**src/rtl/sbox_cfg_ctrl.sv**
```systemverilog
// ---------------------------------------------------------------------------
// sbox_cfg_ctrl
//
// Frame-aligned selection controller for a two-output sbox. A configuration
// request only changes the sbox selection on a frame boundary, after the
// producer channel has been stalled for a guard interval, so no token is
// ever in flight across a selection change. Token data does not pass
// through this block; only the write strobe and full_n flag are gated.
//
// Parameters
//   FRAME_LEN   tokens per frame (1..65535)
//   GUARD_CYC   stall cycles held before the selection flips (1..255)
//
// Ports
//   clock        in   sole clock, rising edge
//   reset        in   synchronous, active-high reset
//   cfg_req      in   single-cycle request for a new selection
//   cfg_sel      in   requested selection (0 -> out1, 1 -> out2)
//   cfg_busy     out  high while a request is in progress
//   cfg_ack      out  one-cycle pulse when a request completes
//   sel          out  registered selection to the sbox sel input
//   prod_write   in   producer write strobe
//   prod_full_n  out  space-available flag to the producer
//   sbox_write   out  gated write strobe to sbox in1_write
//   sbox_full_n  in   space-available flag from sbox in1_full_n
//
// States
//   state  | meaning
//   -------+---------------------------------------------------------------
//   IDLE   | no request outstanding, tokens flow freely
//   WAIT   | request latched, letting the current frame finish
//   HOLD   | at frame boundary, channel stalled for GUARD_CYC cycles
//   SWITCH | channel still stalled, selection updated at end of cycle
// ---------------------------------------------------------------------------
module sbox_cfg_ctrl #(
    parameter int FRAME_LEN = 16,
    parameter int GUARD_CYC = 2
) (
    input  logic clock,
    input  logic reset,
    input  logic cfg_req,
    input  logic cfg_sel,
    output logic cfg_busy,
    output logic cfg_ack,
    output logic sel,
    input  logic prod_write,
    output logic prod_full_n,
    output logic sbox_write,
    input  logic sbox_full_n
);

    localparam int CNT_W = (FRAME_LEN > 1) ? $clog2(FRAME_LEN) : 1;
    localparam logic [CNT_W-1:0] CNT_LAST   = CNT_W'(FRAME_LEN - 1);
    localparam logic [CNT_W-1:0] CNT_ONE    = CNT_W'(1);
    localparam logic [7:0]       GUARD_LOAD = 8'(GUARD_CYC - 1);

    typedef enum logic [1:0] {
        ST_IDLE   = 2'd0,
        ST_WAIT   = 2'd1,
        ST_HOLD   = 2'd2,
        ST_SWITCH = 2'd3
    } state_t;

    state_t           state_q, state_d;
    logic [CNT_W-1:0] cnt_q, cnt_d;
    logic [7:0]       guard_q, guard_d;
    logic             pend_sel_q, pend_sel_d;
    logic             sel_q, sel_d;
    logic             ack_q, ack_d;

    logic hold;
    logic accept;

    // Channel gating. Hold is forced low while reset is asserted so the
    // producer sees the raw sbox flag even before the state register clears.
    always_comb begin
        hold = !reset &&
               (((state_q == ST_WAIT) && (cnt_q == '0)) ||
                (state_q == ST_HOLD) ||
                (state_q == ST_SWITCH));
        prod_full_n = sbox_full_n && !hold;
        sbox_write  = prod_write && !hold;
        accept      = sbox_write && sbox_full_n;
    end

    // Frame counter: counts accepted tokens only, so backpressure simply
    // freezes it. With a frame of one it stays pinned at zero.
    always_comb begin
        cnt_d = cnt_q;
        if (accept) begin
            if (cnt_q == CNT_LAST) begin
                cnt_d = '0;
            end else begin
                cnt_d = cnt_q + CNT_ONE;
            end
        end
    end

    always_comb begin
        state_d    = state_q;
        guard_d    = guard_q;
        pend_sel_d = pend_sel_q;
        sel_d      = sel_q;
        ack_d      = 1'b0;

        case (state_q)
            ST_IDLE: begin
                if (cfg_req) begin
                    if (cfg_sel == sel_q) begin
                        // Already selected: acknowledge without stalling.
                        ack_d = 1'b1;
                    end else begin
                        pend_sel_d = cfg_sel;
                        state_d    = ST_WAIT;
                    end
                end
            end
            ST_WAIT: begin
                // cnt==0 here is a frame boundary and hold is already up,
                // so no token can slip in during the transition.
                if (cnt_q == '0) begin
                    state_d = ST_HOLD;
                    guard_d = GUARD_LOAD;
                end
            end
            ST_HOLD: begin
                if (guard_q == 8'd0) begin
                    state_d = ST_SWITCH;
                end else begin
                    guard_d = guard_q - 8'd1;
                end
            end
            ST_SWITCH: begin
                sel_d   = pend_sel_q;
                ack_d   = 1'b1;
                state_d = ST_IDLE;
            end
            default: begin
                state_d = ST_IDLE;
            end
        endcase
    end

    always_ff @(posedge clock) begin
        if (reset) begin
            state_q    <= ST_IDLE;
            cnt_q      <= '0;
            guard_q    <= 8'd0;
            pend_sel_q <= 1'b0;
            sel_q      <= 1'b0;
            ack_q      <= 1'b0;
        end else begin
            state_q    <= state_d;
            cnt_q      <= cnt_d;
            guard_q    <= guard_d;
            pend_sel_q <= pend_sel_d;
            sel_q      <= sel_d;
            ack_q      <= ack_d;
        end
    end

    assign cfg_busy = (state_q != ST_IDLE);
    assign cfg_ack  = ack_q;
    assign sel      = sel_q;

endmodule

```
**config.mk**
```make
export PLATFORM = asap7
export DESIGN_NAME = sbox_cfg_ctrl
export DESIGN_NICKNAME = d
export VERILOG_FILES = /design/src/rtl/sbox_cfg_ctrl.sv
export SDC_FILE = /design/constraint.sdc
export NUM_CORES = 1
export LEC_CHECK = 0
export BUFFER_PORTS_ARGS = -buffer_cell BUFx2_ASAP7_75t_R
export CELL_PAD_IN_SITES_DETAIL_PLACEMENT = 1
export CELL_PAD_IN_SITES_GLOBAL_PLACEMENT = 2
export CORE_UTILIZATION = 40
export CORNER = WC
export CTS_CLUSTER_DIAMETER = 8
export DETAILED_ROUTE_END_ITERATION = 6
export PLACE_DENSITY = 0.8
export SETUP_SLACK_MARGIN = 10.0
export SYNTH_ARGS = -nofsm -noshare
export SYNTH_HDL_FRONTEND = slang
export SYNTH_SLANG_ARGS = --single-unit
```
**constraint.sdc**
```tcl
# times in ps, capacitances in fF
create_clock -name clock -period 735 [get_ports clock]
set_input_delay 183.75 -clock clock [delete_from_list [all_inputs] [get_ports clock]]
set_output_delay 183.75 -clock clock [all_outputs]
set_load 0.5 [all_outputs]
```
# Word-level counts from Yosys, hierarchy flattened

Cells that the tools add are included.

Flip-flop bits (word level): 17
Bits of input ports: 6
Output and inout bits: 5
Word-level logic and storage cells: 48

Add/subtract/negate cells: 2
Equal/unequal tests: 10
Mux-type cells: 12
Bitwise operators: 1
Reduce and logical (&&, ||, !) cells: 17

Operators by type and width:

| kind                                                                     | number |
|---|---|
| 8-bit two-way mux                                                        | 2 |
| 8-bit case mux with 2 select lines                                       | 1 |
| 8-bit zero test                                                          | 1 |
| 2-bit two-way mux                                                        | 4 |
| 2-bit case mux with 4 select lines                                       | 1 |
| 8-bit by 1-bit subtractor with 8-bit output (second input constant)      | 1 |
| 2-bit inequality test (second input constant)                            | 3 |
| 3-bit AND reduction                                                      | 2 |
| 1-bit logical AND                                                        | 5 |
| 4-bit by 1-bit adder with 4-bit output (second input constant)           | 1 |
| 2-bit == test (second input constant)                                    | 2 |
| 4-bit == test (second input constant)                                    | 1 |
| 4-bit zero test                                                          | 1 |
| 4-bit two-way mux                                                        | 1 |
| 2-bit by 1-bit inequality test with 1-bit output (second input constant) | 2 |
| 4-bit AND reduction                                                      | 1 |
| 2-bit nonzero test                                                       | 2 |
| 2-bit by 1-bit == test with 1-bit output (second input constant)         | 1 |
| 1-bit zero test                                                          | 2 |
| 2-bit zero test                                                          | 1 |
| 1-bit logical OR                                                         | 2 |
| 1-bit two-way mux                                                        | 2 |
| 1-bit case mux with 2 select lines                                       | 1 |
| 1-bit == test                                                            | 1 |
| 1-bit NOT                                                                | 1 |

# Depth between registers and ports, before layout

Gate-level depths: netlist of run 1.

Depth in word-level cells: 8
Depth in mapped cells: 5
Gate-level depth less buffers: 4

# Worst setup path after synthesis of run 1

No wires, ideal clock.

Kind: input to output
Start point: input reset
End point: output sbox_write
Arrival time: 299.6 ps
Required time: 551.2 ps
Path slack: 251.6 ps
Stages: 4
Buffers on the path: 1
Cell sequence: INVx1 -> BUFx2 -> OA21x2 -> NOR2x1

Longest elaborated chain between the ends: 4

Ends and longest elaborated chain:

| what               | RTL line | text |
|---|---|---|
| start: declaration | 40       | `input logic reset,` |
| 1-bit zero test    | 77       | `hold = !reset &&` |
| 1-bit logical AND  | 77       |  |
| 1-bit zero test    | 82       | `sbox_write = prod_write && !hold;` |
| 1-bit logical AND  | 82       |  |
| end: declaration   | 48       | `output logic sbox_write,` |

No other way between the ends.

# Worst setup path in the final report of run 1

Start point: register state_q[0]
End point: output sbox_write

Longest elaborated chain between the ends: 7
Elaborated cells on any way between the ends: 9
Classes of those cells: 3 x eq/ne; 6 x reduce/logical

Ends and longest elaborated chain:

| what                                     | RTL line | text |
|---|---|---|
| start: declaration                       | 64       | `state_t state_q, state_d;` |
| start signal: assignment                 | 153      | `state_q <= state_d;` |
| 2-bit by 1-bit == test with 1-bit output | 78       | `(((state_q == ST_WAIT) && (cnt_q == '0)) \|\|` |
| 1-bit logical AND                        | 78       |  |
| 1-bit logical OR                         | 78       |  |
| 1-bit logical OR *                       | 79       | `(state_q == ST_HOLD) \|\|` |
| 1-bit logical AND *                      | 77       |  |
| 1-bit zero test *                        | 82       |  |
| 1-bit logical AND *                      | 82       |  |

Mark *: on every way between the ends. The rest lies on a longest branch, timed or not.

==> results of run 1 <==
-- final cells by class --
type                    instances  area, um^2
clock buffers                   4       0.292
well taps                      42        1.22
fillers                       222        17.3
repair buffers                 11       0.802
multi-input cells              69        7.61
flip-flops and latches         17        4.96
inverters                      13       0.583
-- Yosys cell counts, types with 2 or more instances --
cell       n  area share (%)
AO21x1     6             3.9
XOR2x2     2             2.4
DFFHQNx1  17              37
AOI21x1    4             3.4
AND2x2     5             3.2
OA21x2     3             2.3
NAND2x1    7             4.5
AOI211x1   2             2.6
AO32x1     4             3.4
NOR3x1     2             2.4
NOR2x1     8             5.2
INVx1     12             3.9
OA211x2    2             1.7
AND3x1     8             5.2
BUFx2      4             2.2
-- worst max-delay path: stages (launching register included) --
cell      delay [ps]
DFFHQNx1         130
INVx1             76
AND3x1            85
OA21x2            49
NOR2x1            14
BUFx2             30
-- kinds of logic after synthesis --
family	Yosys count	synth area share (%)
XOR/XNOR	2	2.37
AND/OR/NAND/NOR	41	30.9
flip-flops	17	36.6
buffers and inverters	18	7.11
AO/OA/AOI/OAI	26	23.0
-- final timing paths --
path | endpoint | start | slack (ps) | cells past startpoint
setup / recovery | sbox_write | state_q[0]$_SDFFE_PP0P_ | 99 | 5
hold / removal | cnt_q[2]$_SDFFE_PP0P_ | cnt_q[2]$_SDFFE_PP0P_ | 85 | 1
setup reg to reg | guard_q[5]$_SDFFE_PP0P_ | state_q[0]$_SDFFE_PP0P_ | 295 | 4
hold reg to reg | cnt_q[2]$_SDFFE_PP0P_ | cnt_q[2]$_SDFFE_PP0P_ | 85 | 1
-- state kept, by name, indices dropped and copies added (netlist names) --
name and count:
cfg_ack 1, cnt_q 4, guard_q 8, pend_sel_q 1
sel 1, state_q 2
-- layer usage --
layer	track usage, %	wire, um	vias to the layer above
M1	-	-	386
M2	13.3	115	522
M3	11.0	119	32
M4	1.74	15	9
M5	2.02	7	0
M6	0	0	0
M7	0	0	-
-- power groups by stage --
stage	sequential (mW)	clock, mW	combinational, mW
floorplan	0.0265	0	0.0146
global placement	0.0279	0	0.0156
detailed placement	0.0280	0	0.0158
CTS	0.0271	0.0113	0.0159
global route	0.0272	0.0119	0.0166
finish	0.0270	0.0110	0.0157
-- per-stage QoR --
stage | util, % | hold slack, ps
global route | 47.2 | 88.6
detailed placement | 46.3 | 85.3
finish | 47.2 | 84.7
floorplan | - | 79.8
global placement | 46.3 | 83.2
CTS | 47.2 | 84.9
==> summary.md, run 1 <==
| Metric | Value |
|---|---|
| Vias in the first global route | `998` |
| Layout Area Growth over Synthesis | `14.3%` |
| Total power | `53.8 uW` |
| Fraction of layout cells with a size suffix above 1 | `33.3%` |
| Via density | `6.08` |
| Total GRT Usage | `5.72%` |
| Later-pin clock latency in the skew report | `66 ps` |
| GRT overflow | `0` |
| I/O Pins | `11` |
| # diodes | `0` |
| Fin Setup TNS | `0 ps` |
| Period minus WS final | `636 ps` |
| Flops & latches, synth | `17` |
| Final Net Count | `121` |
| Total vias in the final route | `949` |
| Clock Path Buffers | `2` |
| Critical path arrival | `452 ps` |
| Initial Utilization | `41.3%` |
| Internal | `36.4 uW` |
| P per Cell Area | `3480 mW/mm^2` |
| Max VDD drop | `0.00146 V` |
| Share of flip-flops with an asynchronous set or reset | `0%` |
| Status | `finished clean` |
| Port bufs | `10` |
| Sink Count | `17` |
| HPWL after detailed placement | `188 um` |
| Average wire per cell in the routed design | `1.65 um` |
| Element type at the critical path end | `output pin` |
| Remaining antenna violation count | `0` |
| Final worst path period share | `86.5%` |
| Net count after synthesis | `110` |
| Starting DRT DRC Count | `32` |
| Worst Skew | `6.52 ps` |
| Leak Pwr | `177 nW` |
| Final hold violations | `0` |
| Setup Crit Path Kind | `reg -> out` |
| Mean Syn Cell Area | `0.130 um^2` |
| HP Class | `reg -> reg` |
| Most common cell after layout, fill and taps aside | `DFFHQNx1` |
| WP data required | `551 ps` |
| Fin worst setup slack | `99.3 ps` |
| Gate Count Post-Synth | `104` |
| Clock power share | `20.5%` |
| Final setup violating endpoints | `0` |
| Post-DP Area | `15.2 um^2` |
| CTS Buf Count | `3` |
| Worst slew margin | `39.4%` |
| Detailed Routing Iterations Pass 1 | `2` |
| Post-Layout Cell Count | `156` |
| Setup crit start kind | `flip-flop` |
| Max-slew violation count | `0` |
| CTS hold repair buffers | `0` |
| Final instance area | `15.5 um^2` |
| Unrepaired setup endpoints after global routing | `no` |
| DRC | `0` |
| Largest net degree at the start of global routing | `15` |
| Sequential fraction of the synthesis area | `36.6%` |
| Routed wire length | `257 um` |
| Ys Warns | `1` |
| Comb power frac | `29.3%` |
| Post-CTS setup repair buffer count | `0` |
| Worst Tran Pin Value | `194 ps` |
| First-pass GRT wire length | `437 um` |
| Primary FF master, synth | `DFFHQNx1` |
| Setup WS pre-CTS | `181 ps` |
| Switching share of power | `32.0%` |
| Sequential Power Share | `50.3%` |
| Fmax achieved | `1.57 GHz` |
| Core Region | `32.8 um^2` |
| Die extent in x | `7.82 um` |
| CTS tree | `done` |
| Mapped cell area | `13.5 um^2` |
| # rows | `21` |
| Root Driver | `BUFx2` |
| Placed cells | `152` |
| GP Congestion | `0.474` |
| H-tree depth | `1` |
| Most frequent cells in the layout | `DFFHQNx1, BUFx2, INVx1` |
| Die area | `61.1 um^2` |
| Clk slew on worst S/H paths | `48 ps` |
| Count of cell types in the netlist | `33` |
| Max-cap violations | `0` |
| CP max FO | `9` |
| Die height | `7.82 um` |
| Sw Pwr | `17.2 uW` |
| Cts repair resizes | `0` |
No activity file was read; power rests on OpenSTA's default activity.
==> run 2, diff against run 1 <==
==> constraint.sdc (replaced) <==
# times in ps, capacitances in fF
create_clock -name clock -period 735 [get_ports clock]
set_input_delay 183.75 -clock clock [delete_from_list [all_inputs] [get_ports clock]]
set_output_delay 183.75 -clock clock [all_outputs]
set_load 10 [all_outputs]
==> run 2 against run 1 <==
Largest cell class unchanged. Setup slack got worse by 12 ps. Register-to-register slack got worse by 2 ps. Sequential power barely moved.
==> summary.md, run 2 (synthesis results as in run 1) <==
| Metric | Value |
|---|---|
| Status | `finished clean` |
| GRT overflow | `0 (unchanged)` |
| Remaining antenna violation count | `0 (unchanged)` |
| Post-Layout Cell Count | `156 (unchanged)` |
| Setup crit start kind | `flip-flop` |
| DR WL M4 | `9 um (-40%)` |
| Critical path arrival | `464 ps (+12 ps)` |
| Worst slew margin | `37.9% (-1.5 points)` |
| HP Class | `reg -> reg` |
| R2R setup slack | `293 ps (-2 ps)` |
| Util after Layout | `47.2% (unchanged)` |
| CTS hold repair buffers | `0 (unchanged)` |
| First-pass GRT wire length | `429 um (-1.8%)` |
| Max-slew violation count | `0 (unchanged)` |
| Worst Tran Pin Value | `199 ps (+4.91 ps)` |
| Routed wire length | `256 um (-0.39%)` |
| GP Congestion | `0.473 (-0.27%)` |
| Unrepaired setup endpoints after global routing | `no` |
| # rows | `21 (unchanged)` |
| I/O Pins | `11 (unchanged)` |
| Fmax achieved | `1.54 GHz (-1.8%)` |
| Period minus WS final | `647 ps (+11.6 ps)` |
| Post-CTS setup repair buffer count | `0 (unchanged)` |
| P per Cell Area | `3690 mW/mm^2 (+6.3%)` |
| Die area | `61.1 um^2 (unchanged)` |
| Max-cap violations | `0 (unchanged)` |
| Clk slew on worst S/H paths | `48 ps (about the same)` |
| Port bufs | `10 (unchanged)` |
| Final hold violations | `0 (unchanged)` |
| Initial Utilization | `41.3% (unchanged)` |
| DRC | `0 (unchanged)` |
| Most frequent cells in the layout | `DFFHQNx1, BUFx2, INVx1` |
| Fraction of layout cells with a size suffix above 1 | `33.3% (unchanged)` |
| Average wire per cell in the routed design | `1.64 um (-0.39%)` |
| WP data required | `551 ps (about the same)` |
| Layout Area Growth over Synthesis | `14.3% (unchanged)` |
| # diodes | `0 (unchanged)` |
| Later-pin clock latency in the skew report | `66 ps (about the same)` |
| M3 Wirelength | `115 um (-3.4%)` |
| Final Net Count | `121 (unchanged)` |
| Most flops, register | `guard_q` |
| Multi-input gate area | `7.61 um^2 (unchanged)` |
| CTS Buf Count | `3 (unchanged)` |
| CP max FO | `9 (unchanged)` |
| Root Driver | `BUFx2` |
| Vias in the first global route | `907 (-9.1%)` |
| Final worst path period share | `88.1% (+1.6 points)` |
| Sink Count | `17 (unchanged)` |
| Total GRT Usage | `5.67% (-0.046 points)` |
| Leak Pwr | `177 nW (unchanged)` |
| Worst Skew | `5.65 ps (-0.863 ps)` |
| Die extent in x | `7.82 um (unchanged)` |
| H-tree depth | `1 (unchanged)` |
| Max reg flops | `8 (unchanged)` |
| Largest net degree at the start of global routing | `15 (unchanged)` |
| HPWL after detailed placement | `189 um (+0.43%)` |
| Element type at the critical path end | `output pin` |
| Setup Crit Path Kind | `reg -> out` |
| Final setup violating endpoints | `0 (unchanged)` |
| Biggest regs | `guard_q x8, cnt_q x4, state_q x2` |
| Total vias in the final route | `937 (-1.3%)` |
| M2 Wirelength | `122 um (+6.1%)` |
| Fillers | `228 (+2.7%)` |
| Most common cell after layout, fill and taps aside | `DFFHQNx1` |
| Fin Setup TNS | `0 ps (unchanged)` |
| Clock Path Buffers | `2 (unchanged)` |
| Placed cells | `152 (unchanged)` |
| Detailed Routing Iterations Pass 1 | `2 (unchanged)` |
| CTS tree | `done` |
| Seq. cell area | `4.96 um^2 (unchanged)` |
| Via density | `6.01 (-1.3%)` |
| Starting DRT DRC Count | `15 (-53%)` |
| Core Region | `32.8 um^2 (unchanged)` |
| Cts repair resizes | `0 (unchanged)` |
| Max VDD drop | `0.00161 V (+11%)` |
| Die height | `7.82 um (unchanged)` |
==> run 2: cell counts in the layout (fill, tap and decap cells not counted) <==
Identical to the previous run, type by type.
==> run 2: worst paths after layout <==
kind | startpoint | endpoint | cells past startpoint
worst min register to register | cnt_q[2]$_SDFFE_PP0P_ | cnt_q[2]$_SDFFE_PP0P_ | 1
worst min-delay path | cnt_q[2]$_SDFFE_PP0P_ | cnt_q[2]$_SDFFE_PP0P_ | 1
worst max-delay path | state_q[0]$_SDFFE_PP0P_ | sbox_write | 5
worst max register to register | guard_q[2]$_SDFFE_PP0P_ | guard_q[5]$_SDFFE_PP0P_ | 4
==> run 2: worst max-delay path: stages (launching register included) <==
cell and delay, ps:
DFFHQNx1 127, INVx1 69, AND3x1 81, OA21x2 48, NOR2x1 14, BUFx2 56
==> run 2: cell type report <==
cell class                      count  area share, %
Sequential cell                    17           32.0
Tap cell                           42           7.92
Inverter                           13           3.77
Multi-Input combinational cell     69           49.2
Clock buffer                        4           1.89
Timing Repair Buffer               11           5.18
==> run 2: report_power, final <==
group	switching, mW	total [mW]	internal, mW
clock network	0.00686	0.0112	0.00431
logic	0.0110	0.0190	0.00789
registers	0.00263	0.0269	0.0242
==> run 2: metal layers <==
layer | share of wire (%) | track usage [%] | vias up
M4 | 3.5 | 1.53 | 8
M7 | 0 | 0 | -
M5 | 3.1 | 2.52 | 0
M2 | 48 | 13.3 | 524
M6 | 0 | 0 | 0
M1 | - | - | 386
M3 | 45 | 10.5 | 19
==> run 2: through the flow <==
stage / setup slack [ps] / hold slack, ps / power (mW) / cell area, um^2
after floorplan: 202 / 79.8 / 0.0443 / 13.5
after global placement: 165 / 82.7 / 0.0469 / 15.2
after detailed placement: 162 / 84.5 / 0.0470 / 15.2
after CTS: 83.0 / 84.1 / 0.0576 / 15.5
after global routing: 71.1 / 86.8 / 0.0591 / 15.5
final: 87.7 / 82.7 / 0.0571 / 15.5
